===== src/rtl/sequenciador_quadros_pkg.sv =====
// Shared definitions for the OLED frame sequencer: pet-state codes, animation
// lengths per state, image size and the sequencer FSM encoding.
package seq_pkg;

  localparam logic [3:0] EST_IDLE       = 4'b0000;
  localparam logic [3:0] EST_DORMINDO   = 4'b0001;
  localparam logic [3:0] EST_COMENDO    = 4'b0010;
  localparam logic [3:0] EST_DANDO_AULA = 4'b0100;
  localparam logic [3:0] EST_MORTO      = 4'b1000;

  localparam logic [3:0] NQ_IDLE       = 4'd6;
  localparam logic [3:0] NQ_DORMINDO   = 4'd4;
  localparam logic [3:0] NQ_COMENDO    = 4'd5;
  localparam logic [3:0] NQ_DANDO_AULA = 4'd7;
  localparam logic [3:0] NQ_MORTO      = 4'd8;

  localparam int         IMG_BYTES = 1024;
  localparam logic [9:0] LAST_BYTE = 10'(IMG_BYTES - 1);

  typedef enum logic [1:0] {
    ESPERA,
    BUSCA,
    ENVIA,
    FIM
  } seq_state_e;

  // Anything that is not a known one-hot code animates like IDLE.
  function automatic logic [3:0] n_quadros(input logic [3:0] estado);
    case (estado)
      EST_DORMINDO:   n_quadros = NQ_DORMINDO;
      EST_COMENDO:    n_quadros = NQ_COMENDO;
      EST_DANDO_AULA: n_quadros = NQ_DANDO_AULA;
      EST_MORTO:      n_quadros = NQ_MORTO;
      default:        n_quadros = NQ_IDLE;
    endcase
  endfunction

endpackage


===== src/rtl/sequenciador_quadros_divisor_tick.sv =====
// Refresh pacing counter: free-running 0..TICK_DIV-1 with a one-cycle tick
// while the counter sits on its last value.
module divisor_tick
  import seq_pkg::*;
#(
  parameter int TICK_DIV = 1_000_000
) (
  input  logic clk_i,
  input  logic rst_i,
  output logic tick_o
);

  localparam int            CW   = (TICK_DIV > 2) ? $clog2(TICK_DIV) : 1;
  localparam logic [CW-1:0] LAST = CW'(TICK_DIV - 1);

  logic [CW-1:0] count_q;

  always_ff @(posedge clk_i) begin
    if (rst_i) begin
      count_q <= '0;
    end else if (count_q == LAST) begin
      count_q <= '0;
    end else begin
      count_q <= count_q + CW'(1);
    end
  end

  assign tick_o = (count_q == LAST);

endmodule


===== src/rtl/sequenciador_quadros.sv =====
// Frame sequencer for the 128x64 OLED: paces refreshes, streams 1024 byte
// addresses with a tx handshake and steps the animation frame at frame end.
// Optional build macro SEQ_PINGPONG_EN makes the animation bounce instead of wrap.
module sequenciador_quadros
  import seq_pkg::*;
#(
  parameter int TICK_DIV = 1_000_000,
  parameter int ANIM_DIV = 4
) (
  input  logic       clk,
  input  logic       rst,
  input  logic       enable,
  input  logic [3:0] estado_in,
  input  logic       tx_ready,
  output logic       tx_valid,
  output logic [9:0] byte_counter,
  output logic [3:0] estado_out,
  output logic [2:0] frame_idx,
  output logic       frame_done,
  output logic       busy
);

  localparam int            AW        = (ANIM_DIV > 1) ? $clog2(ANIM_DIV) : 1;
  localparam logic [AW-1:0] ANIM_LAST = AW'(ANIM_DIV - 1);

  logic          tick;
  seq_state_e    state_q;
  logic          pending_q;
  logic          txValid_q;
  logic [9:0]    byteCnt_q;
  logic [3:0]    estOut_q;
  logic [2:0]    frameIdx_q, frameIdx_d;
  logic [AW-1:0] animCnt_q, animCnt_d;
  logic          frameDone_q;
  logic          busy_q;
  logic [3:0]    nq;
  logic [2:0]    lastIdx;
`ifdef SEQ_PINGPONG_EN
  logic          dirDown_q, dirDown_d;
`endif

  divisor_tick #(.TICK_DIV(TICK_DIV)) u_divisor_tick (
    .clk_i  (clk),
    .rst_i  (rst),
    .tick_o (tick)
  );

  // Animation step applied at the end of each displayed frame.
  always_comb begin
    nq         = n_quadros(estOut_q);
    lastIdx    = 3'(nq - 4'd1);
    animCnt_d  = animCnt_q + AW'(1);
    frameIdx_d = frameIdx_q;
`ifdef SEQ_PINGPONG_EN
    dirDown_d  = dirDown_q;
`endif
    if (animCnt_q == ANIM_LAST) begin
      animCnt_d = '0;
`ifdef SEQ_PINGPONG_EN
      if (lastIdx == 3'd0) begin
        frameIdx_d = 3'd0;
      end else if (!dirDown_q) begin
        if (frameIdx_q >= lastIdx) begin
          dirDown_d  = 1'b1;
          frameIdx_d = lastIdx - 3'd1;
        end else begin
          frameIdx_d = frameIdx_q + 3'd1;
        end
      end else begin
        if (frameIdx_q == 3'd0) begin
          dirDown_d  = 1'b0;
          frameIdx_d = 3'd1;
        end else begin
          frameIdx_d = frameIdx_q - 3'd1;
        end
      end
`else
      frameIdx_d = (frameIdx_q >= lastIdx) ? 3'd0 : frameIdx_q + 3'd1;
`endif
    end
  end

  // Frame FSM; a tick arriving mid-frame is remembered once so refreshes are not lost.
  always_ff @(posedge clk) begin
    if (rst) begin
      state_q     <= ESPERA;
      pending_q   <= 1'b0;
      txValid_q   <= 1'b0;
      byteCnt_q   <= '0;
      estOut_q    <= EST_IDLE;
      frameIdx_q  <= '0;
      animCnt_q   <= '0;
      frameDone_q <= 1'b0;
      busy_q      <= 1'b0;
`ifdef SEQ_PINGPONG_EN
      dirDown_q   <= 1'b0;
`endif
    end else begin
      frameDone_q <= 1'b0;
      if (state_q != ESPERA && tick) begin
        pending_q <= 1'b1;
      end
      case (state_q)
        ESPERA: begin
          if (enable && (tick || pending_q)) begin
            estOut_q  <= estado_in;
            byteCnt_q <= '0;
            busy_q    <= 1'b1;
            pending_q <= 1'b0;
            state_q   <= BUSCA;
            if (estado_in != estOut_q) begin
              frameIdx_q <= '0;
              animCnt_q  <= '0;
`ifdef SEQ_PINGPONG_EN
              dirDown_q  <= 1'b0;
`endif
            end
          end
        end
        BUSCA: begin
          txValid_q <= 1'b1;
          state_q   <= ENVIA;
        end
        ENVIA: begin
          if (tx_ready) begin
            txValid_q <= 1'b0;
            if (byteCnt_q == LAST_BYTE) begin
              state_q <= FIM;
            end else begin
              byteCnt_q <= byteCnt_q + 10'd1;
              state_q   <= BUSCA;
            end
          end
        end
        FIM: begin
          frameDone_q <= 1'b1;
          byteCnt_q   <= '0;
          busy_q      <= 1'b0;
          frameIdx_q  <= frameIdx_d;
          animCnt_q   <= animCnt_d;
`ifdef SEQ_PINGPONG_EN
          dirDown_q   <= dirDown_d;
`endif
          state_q     <= ESPERA;
        end
        default: state_q <= ESPERA;
      endcase
    end
  end

  assign tx_valid     = txValid_q;
  assign byte_counter = byteCnt_q;
  assign estado_out   = estOut_q;
  assign frame_idx    = frameIdx_q;
  assign frame_done   = frameDone_q;
  assign busy         = busy_q;

endmodule


===== config.mk =====
export PLATFORM = asap7
export DESIGN_NAME = sequenciador_quadros
export DESIGN_NICKNAME = d
export VERILOG_FILES = /design/src/rtl/sequenciador_quadros_pkg.sv /design/src/rtl/sequenciador_quadros_divisor_tick.sv /design/src/rtl/sequenciador_quadros.sv
export SDC_FILE = /design/constraint.sdc
export NUM_CORES = 1
export LEC_CHECK = 0
export ABC_AREA = 1
export BUFFER_PORTS_ARGS = -buffer_cell BUFx2_ASAP7_75t_R
export CAP_MARGIN = 20
export CORE_MARGIN = 0.75
export CORE_UTILIZATION = 55
export CORNER = TC
export DETAILED_ROUTE_END_ITERATION = 8
export PLACE_DENSITY = 0.73
export SLEW_MARGIN = 10
export SYNTH_ARGS = -nofsm -noshare
export SYNTH_HDL_FRONTEND = slang
export SYNTH_SLANG_ARGS = --single-unit

===== constraint.sdc =====
# times in ps, capacitances in fF
create_clock -name clk -period 365 [get_ports clk]
set_input_delay 36.5 -clock clk [delete_from_list [all_inputs] [get_ports clk]]
set_output_delay 36.5 -clock clk [all_outputs]
set_load 2 [all_outputs]

# Word level (Yosys, flattened, before mapping)
# Cells that the tools add are included.
[word_totals]
ff_bits = 45
out_inout_bits = 20
wordCells = 74
input_bits = 8
[op_classes]
reduce_logical = 16
muxes = 26
n_eq_ne = 16
add_sub_neg = 5
n_lt_le_gt_ge = 1
[ops]
columns = ["op", "count"]
rows = [
  ["10-bit two-way mux", 3],
  ["10-bit one-hot mux with 3 select lines", 1],
  ["20-bit by 1-bit adder with 20-bit output, second input constant", 1],
  ["20-bit equality test, second input constant", 1],
  ["2-bit two-way mux", 6],
  ["3-bit two-way mux", 4],
  ["3-bit one-hot mux with 4 select lines", 1],
  ["10-bit by 1-bit adder with 10-bit output, second input constant", 1],
  ["10-bit equality test, second input constant", 1],
  ["2-bit inequality test, second input constant", 5],
  ["2-bit one-hot mux with 4 select lines", 1],
  ["2-bit AND reduction", 4],
  ["4-bit AND reduction", 2],
  ["2-bit equality test, second input constant", 3],
  ["1-bit two-way mux", 6],
  ["3-bit one-hot mux with 2 select lines", 1],
  ["2-bit nonzero test", 3],
  ["4-bit by 1-bit equality test with 1-bit output, second input constant", 1],
  ["4-bit by 2-bit equality test with 1-bit output, second input constant", 1],
  ["4-bit by 3-bit equality test with 1-bit output, second input constant", 1],
  ["4-bit equality test, second input constant", 1],
  ["4-bit inequality test", 1],
  ["1-bit one-hot mux with 2 select lines", 2],
  ["2-bit one-hot mux with 2 select lines", 1],
  ["other kinds (11)", 12],
]

# Longest topological paths before layout
# Gate-level depths: netlist of the first run.
[depth]
depth_word = 7
ltp_mapped = 11
mapped_depth_nobuf = 11

# Hierarchy
# A second synthesis of the first run with hierarchy kept.
[hier_totals]
hier_cells = 349
hier_area_um2 = 43.273
[by_module_without_submodules]
columns = ["module", "n_inst", "area_each_um2", "cells_each", "seq_area_each_um2"]
rows = [
  ["sequenciador_quadros", 1, 24.422, 207, 7.290],
  ["divisor_tick", 1, 18.852, 142, 5.832],
]

# Worst setup path after synthesis of the first run
# No wires, ideal clock.
[synth_path]
path_type = "register to register"
from = "register byteCnt_q[0] (netlist: byte_counter[0])"
to = "register byteCnt_q[0] (netlist: byte_counter[0])"
arrival_ps = 251.0
period_less_slack_ps = 272.5
path_buffers = 1
t_required_ps = 343.5
path_slack_ps = 92.5
setup_time_ps = 21.5
path_stages_with_launch = 10
cell_sequence = "DFFHQNx1 NOR2x2 NAND2x2 NOR2x2 NAND3x2 NOR3x2 AOI21x1 BUFx6f NAND3x1 AOI21x1"
[synth_via]
elab_chain_len = 4
elab_cells_between_ends = 7
cone_classes = "1 x add/sub; 2 x eq/ne; 3 x mux; 1 x reduce/logical"
[synth_rtl]
columns = ["item", "line", "rtl"]
rows = [
  ["start, declared", "sequenciador_quadros.sv:30", "logic [9:0] byteCnt_q;"],
  ["start signal, assigned", "sequenciador_quadros.sv:130", "byteCnt_q <= byteCnt_q + 10'd1;"],
  ["10-bit by 1-bit adder with 10-bit output", "sequenciador_quadros.sv:130", ""],
  ["10-bit two-way mux", "sequenciador_quadros.sv:127", "if (byteCnt_q == LAST_BYTE) begin"],
  ["10-bit two-way mux", "sequenciador_quadros.sv:125", "if (tx_ready) begin"],
  ["10-bit one-hot mux with 3 select lines", "sequenciador_quadros.sv:103", "case (state_q)"],
]
# Parallel ways exist; a longest one is shown, timed or not. The select of a mux whose other input is x is not followed.
# A chain may end at the register's enable or synchronous reset.

# Worst setup path in the final report of the first run
[layout_path]
from = "register byteCnt_q[0] (netlist: byte_counter[0])"
to = "register byteCnt_q[6] (netlist: byte_counter[6])"
# Same word-level chain as after synthesis.

==> flow_metrics.tcl, run 1 <==
set metrics [dict create \
    max_slew_margin_pct 63.2 \
    clkTransAtPathRegs_ps 46 \
    drc_errors 0 \
    path_class "register to register" \
    synth_warnings 1 \
    p_switching_mw 0.0581 \
    regArea_um2 13.1 \
    cts_tree "built" \
    initial_core_util_pct 56.2 \
    synth.area.top_cells "DFFHQNx1 31%, NOR2x1 8.2%, AOI21x1 7.1%, OAI21x1 7.1%, NAND3x1 6.4%" \
    area_delta_synth_final_pct 10.3 \
    place_congestion 0.540 \
    synth-seq-cells 45 \
    clock_sinks 45 \
    grt_pass1_vias 2587 \
    fin_crit_sh_pct 85.9 \
    die_w_um 10.3 \
    synth_comb_area_leader "simple AND/OR/NAND/NOR gates" \
    most-common-layout-cells "54 x INVx1, 45 x DFFHQNx1, 40 x NOR2x1, 39 x BUFx2, 31 x NAND2x1" \
    dieArea_um2 106 \
    setup.worst_path.start "byte_counter[0]" \
    worst_pin_slew_ps 118 \
    synth_cells 343 \
    core_area_um2 75.6 \
    antenna_left 0 \
    synth.distinct_cells 26 \
    cts_resized 0 \
    drv_cap 0 \
    crit_fanout 10 \
    diodes 0 \
    irDropWorstVdd_mv 1.37 \
    fillCellCount 431 \
    dpl.cell_count 429 \
    dr.pass1.iters 2 \
    switching_share_pct 25.5 \
    critPathRequiredTime_ps 405 \
    synthXorXnorAreaFrac_pct 3.78 \
    r2r_cells 9 \
    rows 32 \
    multi_input_area_um2 25.9 \
    maxSlewViolCount 0 \
    drive_gt1_share_pct 28.8 \
    fin_cells 443 \
    fin_util_pct 62.0 \
    port_buffers 27 \
    min_period_ps 313 \
    final_common_cell "INVx1" \
    report.final.hold_viol_count 0 \
    seq_power_share_pct 64.2 \
    run_status "finished, final reports clean" \
    startpoint_type "register" \
    yosys.area.top_type "DFFHQNx1" \
    ys_seq_area_share_pct 30.9 \
    r2r_slack_ps 52 \
    finalSetupViolCount 0 \
    nNetsFinal 386 \
    rsz0062_at_grt "no" \
    clk_latency_ps 58 \
    yosys.area_share.adder_pct 0 \
    grtUsageTotal_pct 7.34 \
    vias 2700 \
    min_path_type "primary input to register" \
    ios 28 \
    avgViaCountPerCell 6.09 \
    netlist_area_um2 42.4 \
    avgSynthCellArea_um2 0.124 \
    power_density_nw_per_um2 4860 \
    synth_top_cell_area_share_pct 30.9 \
    root_buffer "BUFx2" \
    htreeDepth 2 \
    synth_compound_area_share_pct 20.2 \
    cts_buffers 5 \
    drt_first_iter_violations 73 \
    syn-num-nets 351 \
    arrival_ps 353 \
    timing.rr.start "byte_counter[0]" \
    grt_max_degree 16 \
    yosys.area_share.simple_pct 37.0 \
    fmax_mhz 3190 \
    tns_ps 0 \
    r2r_end "byte_counter[6]" \
    endpoint "byte_counter[6]" \
    drt-total-wl_um 594 \
    critPathCaptureType "register" \
    p_int_mw 0.170 \
    grt.overflow.total 0 \
    grt_pass1_wl_um 1050 \
    cts_buffer_depth 2 \
    place_hpwl_um 460 \
    die_h_um 10.3 \
    fin_worst_skew_ps 7.17 \
    power.leakage_nw 41.9 \
    wl_per_cell_um 1.34 \
    clockPowerShare_pct 30.8 \
    combPwrFrac_pct 5.0 \
]
==> registers in the layout, summed over array words and instances, names as in the netlist <==
register	flops
animCnt_q	2
busy	1
byte_counter	10
estado_out	4
frame_done	1
frame_idx	3
pending_q	1
state_q	2
tx_valid	1
u_divisor_tick.count_q	20
==> routing by layer <==
layer | vias to the layer above | track usage [%] | wire, um
M1 | 1149 | - | -
M2 | 1432 | 16.5 | 250
M3 | 94 | 15.0 | 294
M4 | 25 | 1.80 | 31
M5 | 0 | 2.27 | 18
M6 | 0 | 0 | 0
M7 | - | 0 | 0
==> Yosys cell counts, drive strengths merged <==
master,n
AOI221,1
NOR3,3
BUF,8
AND2,16
OA21,15
AO21,7
OAI21,26
XNOR2,3
XOR2,7
AND3,20
OR3,1
DFFHQN,45
INV,59
NAND3,19
AOI211,1
NOR2,47
NAND2,39
AOI21,26
==> worst max-delay path, cell delays in order, from the launching register on <==
cell      delay (ps)
DFFHQNx1          78
NOR2x2            28
NAND2x2           22
NOR2x2            21
NAND3x2           31
NOR3x2            24
AOI21x1           16
BUFx3             36
NAND3x1           17
AOI21x1           14
==> timing repair <==
item,in CTS,in global routing
setup buffers,0,0
endpoints found under the hold margin,5,1
hold buffers,5,1
==> area by class of cell <==
cell class	count	share of cell area, %
Inverter	59	5.73
Sequential cell	45	28.0
Tap cell	64	3.99
Timing Repair Buffer	36	5.70
Multi-Input combinational cell	231	55.3
Clock inverter	2	0.374
Clock buffer	6	0.934
==> worst min path at each step <==
stage | slack (ps) | start | to | depth (start not counted)
floorplan | 40 | tx_ready | tx_valid | 1
global placement | 53 | byte_counter[9] | byte_counter[9] | 1
detailed placement | 53 | byte_counter[9] | byte_counter[9] | 1
CTS | 2 | enable | pending_q | 3
global route | 3 | tx_ready | tx_valid | 3
finish | 6 | tx_ready | tx_valid | 3
==> cell families (layout without fill, tap and decap cells) <==
logic type,after synthesis,in the layout
xor gates and xnor gates,10,10
buffers and inverters,67,103
and+or+nand+nor,145,145
DFF,45,45
AOI/OAI and AO/OA,76,76
==> power by group through the flow <==
stage	logic (mW)	clock network [mW]	registers [mW]
2_1_floorplan	0.00806	0	0.153
3_3_place_gp	0.0103	0	0.153
3_5_place_dp	0.0104	0	0.153
4_1_cts	0.0113	0.0712	0.146
5_1_grt	0.0120	0.0762	0.146
6_report	0.0114	0.0702	0.146
==> per-stage QoR <==
step	setup WS (ps)	hold WS, ps	instance area (um2)	total power [mW]
finish	51.6	5.71	46.8	0.228
global placement	67.3	52.9	45.8	0.163
CTS	55.3	1.61	46.8	0.229
global route	41.2	2.98	46.8	0.234
detailed placement	61.1	53.4	45.8	0.163
floorplan	92.5	40.0	42.4	0.161
Power figures use the tool's default switching activity.
==> inputs of run 2 (changes only) <==
CORE_ASPECT_RATIO = 2   (was unset)
==> run 2 against run 1 <==
  * First-iteration DRC count fell by 82%
  * Clock skew fell by 3.5 ps
  * Wire length rose by 6.7%
  * Global-route usage rose by 0.67 points
  * Critical path type unchanged
  * Combinational power barely moved
  * Clock-buffer cell count rose by 1
  * Via count fell by 2.9%
  * Largest power group unchanged
==> flow_metrics.tcl, run 2 (synthesis gave the netlist of run 1 again) <==
set metrics [dict create \
    crit_slowest_cell "DFFHQNx1" \
    max_slew_margin_pct 57.0 \
    grt_max_degree 16 \
    die_w_um 7.71 \
    area_delta_synth_final_pct 12.5 \
    min_period_ps 302 \
    rows 45 \
    htreeDepth 2 \
    r2r_cells 8 \
    fmax_mhz 3310 \
    fin_worst_skew_ps 3.69 \
    avgViaCountPerCell 5.59 \
    r2r_end "state_q[0]" \
    most-common-layout-cells "54 x INVx1, 45 x DFFHQNx1, 40 x NOR2x1, 33 x BUFx2, 31 x NAND2x1" \
    largest_register_ffs 20 \
    run_status "finished, final reports clean" \
    post-cts-setup-buffer-count 0 \
    worstSetupPathDepth 8 \
    dr_wl_m4_um 26 \
    grt_pass1_vias 2682 \
    drt_first_iter_violations 13 \
    irDropWorstVdd_mv 1.80 \
    final_common_cell "INVx1" \
    tns_ps 0 \
    cts_resized 0 \
    fin_crit_sh_pct 82.8 \
    slowest_delay_ps 72 \
    rsz0062_at_grt "no" \
    clk_latency_ps 58 \
    grtUsageTotal_pct 8.01 \
    power.leakage_nw 42.2 \
    arrival_ps 347 \
    vias 2621 \
    ctsHoldBuffers 2 \
    startpoint_type "register" \
    critPathCaptureType "register" \
    clkTransAtPathRegs_ps 26 \
    port_buffers 27 \
    ios 28 \
    path_delay_family "simple AND/OR/NAND/NOR gates" \
    top_register "u_divisor_tick.count_q" \
    drt-total-wl_um 634 \
    drc_errors 0 \
    grt_pass1_wl_um 1110 \
    root_buffer "BUFx4" \
    total_power_mw 0.239 \
    cts_buffer_depth 2 \
    path_class "register to register" \
    worst-path-buf-inv 1 \
    worst_pin_slew_ps 138 \
    timing.rr.start "u_divisor_tick.count_q[14]" \
    fin_cells 469 \
    maxSlewViolCount 0 \
    critPathRequiredTime_ps 410 \
    crit_chain "INVx1, NAND2x1, NOR2x1, NAND3x1, OAI21x1, NAND2x2, AOI21x1, AND3x1" \
    diodes 0 \
    grt.overflow.total 0 \
    drv_cap 0 \
    dieArea_um2 107 \
    cts_buffers 5 \
    dpl.cell_count 456 \
    setup.worst_path.start "u_divisor_tick.count_q[14]" \
    place_hpwl_um 523 \
    clock_sinks 45 \
    power_density_nw_per_um2 5000 \
    crit_fanout 11 \
    dr.pass1.iters 2 \
    wl_per_cell_um 1.35 \
    r2r_slack_ps 63 \
    route.m3.wl_um 387 \
    min_path_type "primary input to register" \
    core_area_um2 74.8 \
    drive_gt1_share_pct 28.8 \
    place_congestion 0.519 \
    nNetsFinal 386 \
    wl_m2_um 200 \
    fillCellCount 453 \
    endpoint "state_q[0]" \
    finalSetupViolCount 0 \
    initial_core_util_pct 56.7 \
    antenna_left 0 \
    report.final.hold_viol_count 0 \
    cts_tree "built" \
    die_h_um 13.9 \
]
==> run 2: worst min-delay path, cell delays in order <==
cell and delay, ps:
BUFx2 19, OAI21x1 10, AND3x1 17
==> run 2: cell type report <==
| type | instances | area [um2] | area share (%) |
|---|---|---|---|
| inverter | 59 | 2.68 | 5.62 |
| multi-input combinational | 231 | 25.9 | 54.2 |
| tap | 90 | 2.62 | 5.49 |
| timing repair buffer | 36 | 2.68 | 5.62 |
| clock buffer | 7 | 0.700 | 1.47 |
| clock inverter | 1 | 0.0729 | 0.153 |
| sequential | 45 | 13.1 | 27.5 |
==> run 2: routing by layer <==
| layer | vias to the layer above | share of wire [%] | global-route usage, % |
|---|---|---|---|
| M7 | - | 0 | 0 |
| M6 | 0 | 0 | 0 |
| M5 | 0 | 3.2 | 2.91 |
| M4 | 27 | 4.1 | 2.06 |
| M3 | 55 | 61 | 19.9 |
| M2 | 1390 | 32 | 13.2 |
| M1 | 1149 | - | - |
==> run 2: how the worst min path moves through the flow <==
stage | slack [ps] | depth (start not counted) | to | from
floorplan | 40 | 1 | tx_valid | tx_ready
global placement | 53 | 1 | byte_counter[9] | byte_counter[9]
detailed placement | 54 | 1 | byte_counter[9] | byte_counter[9]
CTS | 0.1 | 3 | estado_out[1] | estado_in[1]
global route | 6 | 3 | pending_q | enable
finish | 10 | 3 | pending_q | enable
==> run 2: power by group <==
group,internal (mW),leakage (nW),switching (mW)
Sequential,0.146,9.86,0.000862
Clock,0.0337,0.878,0.0468
Combinational,0.00478,31.5,0.00677
Total,0.184,42.2,0.0545
==> run 2: metrics by stage <==
stage / util (%) / setup WS (ps) / hold slack, ps / cell area, um2
after floorplan: - / 92.5 / 40.0 / 42.4
after global placement: 62.3 / 65.9 / 53.3 / 46.6
after detailed placement: 62.3 / 60.3 / 53.6 / 46.6
after CTS: 63.6 / 61.1 / 0.107 / 47.5
after global routing: 63.9 / 46.2 / 5.77 / 47.8
final: 63.9 / 62.7 / 9.55 / 47.8
==> inputs of run 3 (changes only) <==
CORE_UTILIZATION = 54   (was 55)
PLACE_DENSITY = 0.75   (was 0.73)
clock period = 250 ps   (was 365 ps; I/O delays follow)
==> run 3 against run 2 <==
  * Sequential power grew 46%
  * Design area grew 14%
  * Final cell count grew 13%
  * Maximum frequency grew 16%
  * Combinational power grew 92%
  * Largest power group unchanged
  * Non-clock buffer count grew 61
  * Sequential cell count is the same
  * The flow now finishes with violations (setup timing)
==> flow_metrics.tcl, run 3 (synthesis gave the netlist of run 1 again) <==
set metrics [dict create \
    startpoint_type "register" \
    run_status "complete, but fails checks" \
    dr_wl_m4_um 43 \
    fin_cells 531 \
    die_w_um 7.77 \
    clk_latency_ps 58 \
    htreeDepth 2 \
    r2r_slack_ps -10 \
    irDropWorstVdd_mv 3.03 \
    crit_fanout 6 \
    clock_sinks 45 \
    grt_max_degree 15 \
    place_hpwl_um 568 \
    cts_buffer_depth 2 \
    drt_first_iter_violations 27 \
    fillCellCount 399 \
    most-common-layout-cells "54 x BUFx3, 52 x INVx1, 45 x DFFHQNx1, 37 x NOR2x1, 34 x BUFx2" \
    root_buffer "BUFx4" \
    fin_crit_sh_pct 104 \
    avgViaCountPerCell 5.59 \
    drc_errors 0 \
    report.final.hold_viol_count 0 \
    clkTransAtPathRegs_ps 24 \
    rsz0062_at_grt "yes" \
    cts_buffers 5 \
    antenna_left 0 \
    dr.pass1.iters 2 \
    min_path_type "primary input to register" \
    r2r_cells 9 \
    final_common_cell "BUFx3" \
    rows 46 \
    area_delta_synth_final_pct 28.5 \
    grtUsageTotal_pct 8.84 \
    fin_worst_skew_ps 3.70 \
    vias 2968 \
    dieArea_um2 109 \
    ios 28 \
    crit_slowest_cell "DFFHQNx1" \
    route.m3.wl_um 400 \
    nNetsFinal 447 \
    min_period_ps 260 \
    hold_path_depth 3 \
    wl_m2_um 260 \
    path_class "register to register" \
    power_density_nw_per_um2 6390 \
    finalSetupViolCount 31 \
    fin_util_pct 70.7 \
    drive_gt1_share_pct 40.5 \
    fmax_mhz 3840 \
    initial_core_util_pct 55.0 \
    violations "setup timing" \
    diodes 0 \
    drv_cap 0 \
    power.leakage_nw 56.4 \
    fin_ws_ps -10.1 \
    critPathRequiredTime_ps 294 \
    wl_per_cell_um 1.36 \
    max_slew_margin_pct 74.4 \
    cts_tree "built" \
    grt.overflow.total 0 \
    worst_pin_slew_ps 82.0 \
    critPathCaptureType "register" \
    largest_register_ffs 20 \
    hold_end "tx_valid" \
    timing.rr.start "u_divisor_tick.count_q[3]" \
    place_congestion 0.524 \
    grt_pass1_wl_um 1240 \
    drt-total-wl_um 721 \
    slowest_delay_ps 59 \
    hold_start "tx_ready" \
    arrival_ps 304 \
    maxSlewViolCount 0 \
    top_register "u_divisor_tick.count_q" \
    crit_chain "NOR2x1, AND2x4, NAND3x1, OAI21x1, NAND2x2, AOI21x1, BUFx6f, NAND3x1, AOI21x1" \
    dpl.cell_count 505 \
    port_buffers 27 \
    r2r_end "byte_counter[7]" \
    grt_pass1_vias 3046 \
    core_area_um2 77.1 \
    die_h_um 14.0 \
]
==> run 3: changes by cell type in the layout (fill, tap and decap cells not counted), sizes merged <==
cell	change
INV	-1
BUF	+61
==> run 3: cell type report <==
cell class              count  area [um2]  share of cell area, %
multi-input cells         231        26.7                   49.0
flip-flops and latches     45        13.1                   24.1
repair buffers             97        8.59                   15.7
inverters                  59        2.74                   5.03
well taps                  92        2.68                   4.92
clock buffers               7       0.700                   1.28
==> run 3: repair_timing <==
action                                  4_1_cts  5_1_grt
setup buffers                                 4        7
gates cloned                                  1        1
gates resized for setup                       2       11
hold buffers                                  6        0
hold endpoints to repair                      6        0
pin swaps                                    12        8
endpoints found under the setup margin       23       38
==> run 3: worst max-delay path by stage <==
stage / startpoint / to / cells past startpoint
floorplan: byte_counter[0] / byte_counter[0] / 9
global placement: u_divisor_tick.count_q[1] / u_divisor_tick.count_q[13] / 10
detailed placement: byte_counter[2] / byte_counter[0] / 9
CTS: u_divisor_tick.count_q[1] / u_divisor_tick.count_q[13] / 10
global route: u_divisor_tick.count_q[3] / byte_counter[5] / 9
finish: u_divisor_tick.count_q[3] / byte_counter[7] / 9
==> run 3: critical path: cells and delay by family (launching register included) <==
kind            cells  cell delay, ps
compound gates      3              58
buf+inv             1              27
simple gates        5              98
flops               1              59
==> run 3: through the flow <==
stage / setup TNS, ps / cell area (um2) / total power [mW] / setup WS, ps / hold slack, ps
after floorplan: -391 / 42.7 / 0.236 / -22.4 / 28.5
after global placement: -50.6 / 51.4 / 0.242 / -5.43 / 50.2
after detailed placement: -129 / 51.4 / 0.242 / -9.79 / 50.7
after CTS: -140 / 53.1 / 0.350 / -7.25 / 1.85
after global routing: -514 / 54.5 / 0.358 / -19.4 / 1.95
final: -133 / 54.5 / 0.348 / -10.1 / 3.02
==> run 3: where the power goes <==
| part | leakage (nW) | internal (mW) | switching (mW) |
|---|---|---|---|
| sequential | 9.86 | 0.213 | 0.000991 |
| clock | 0.801 | 0.0476 | 0.0648 |
| combinational | 45.8 | 0.0109 | 0.0113 |
| total | 56.4 | 0.271 | 0.0771 |
==> run 3: routing by layer <==
layer,vias to the layer above,part of all wire [%],GRT usage (%)
M7,-,0,0
M6,0,0,0
M5,0,2.2,2.69
M4,17,6.0,2.20
M3,93,55,20.2
M2,1590,36,17.3
M1,1268,-,-
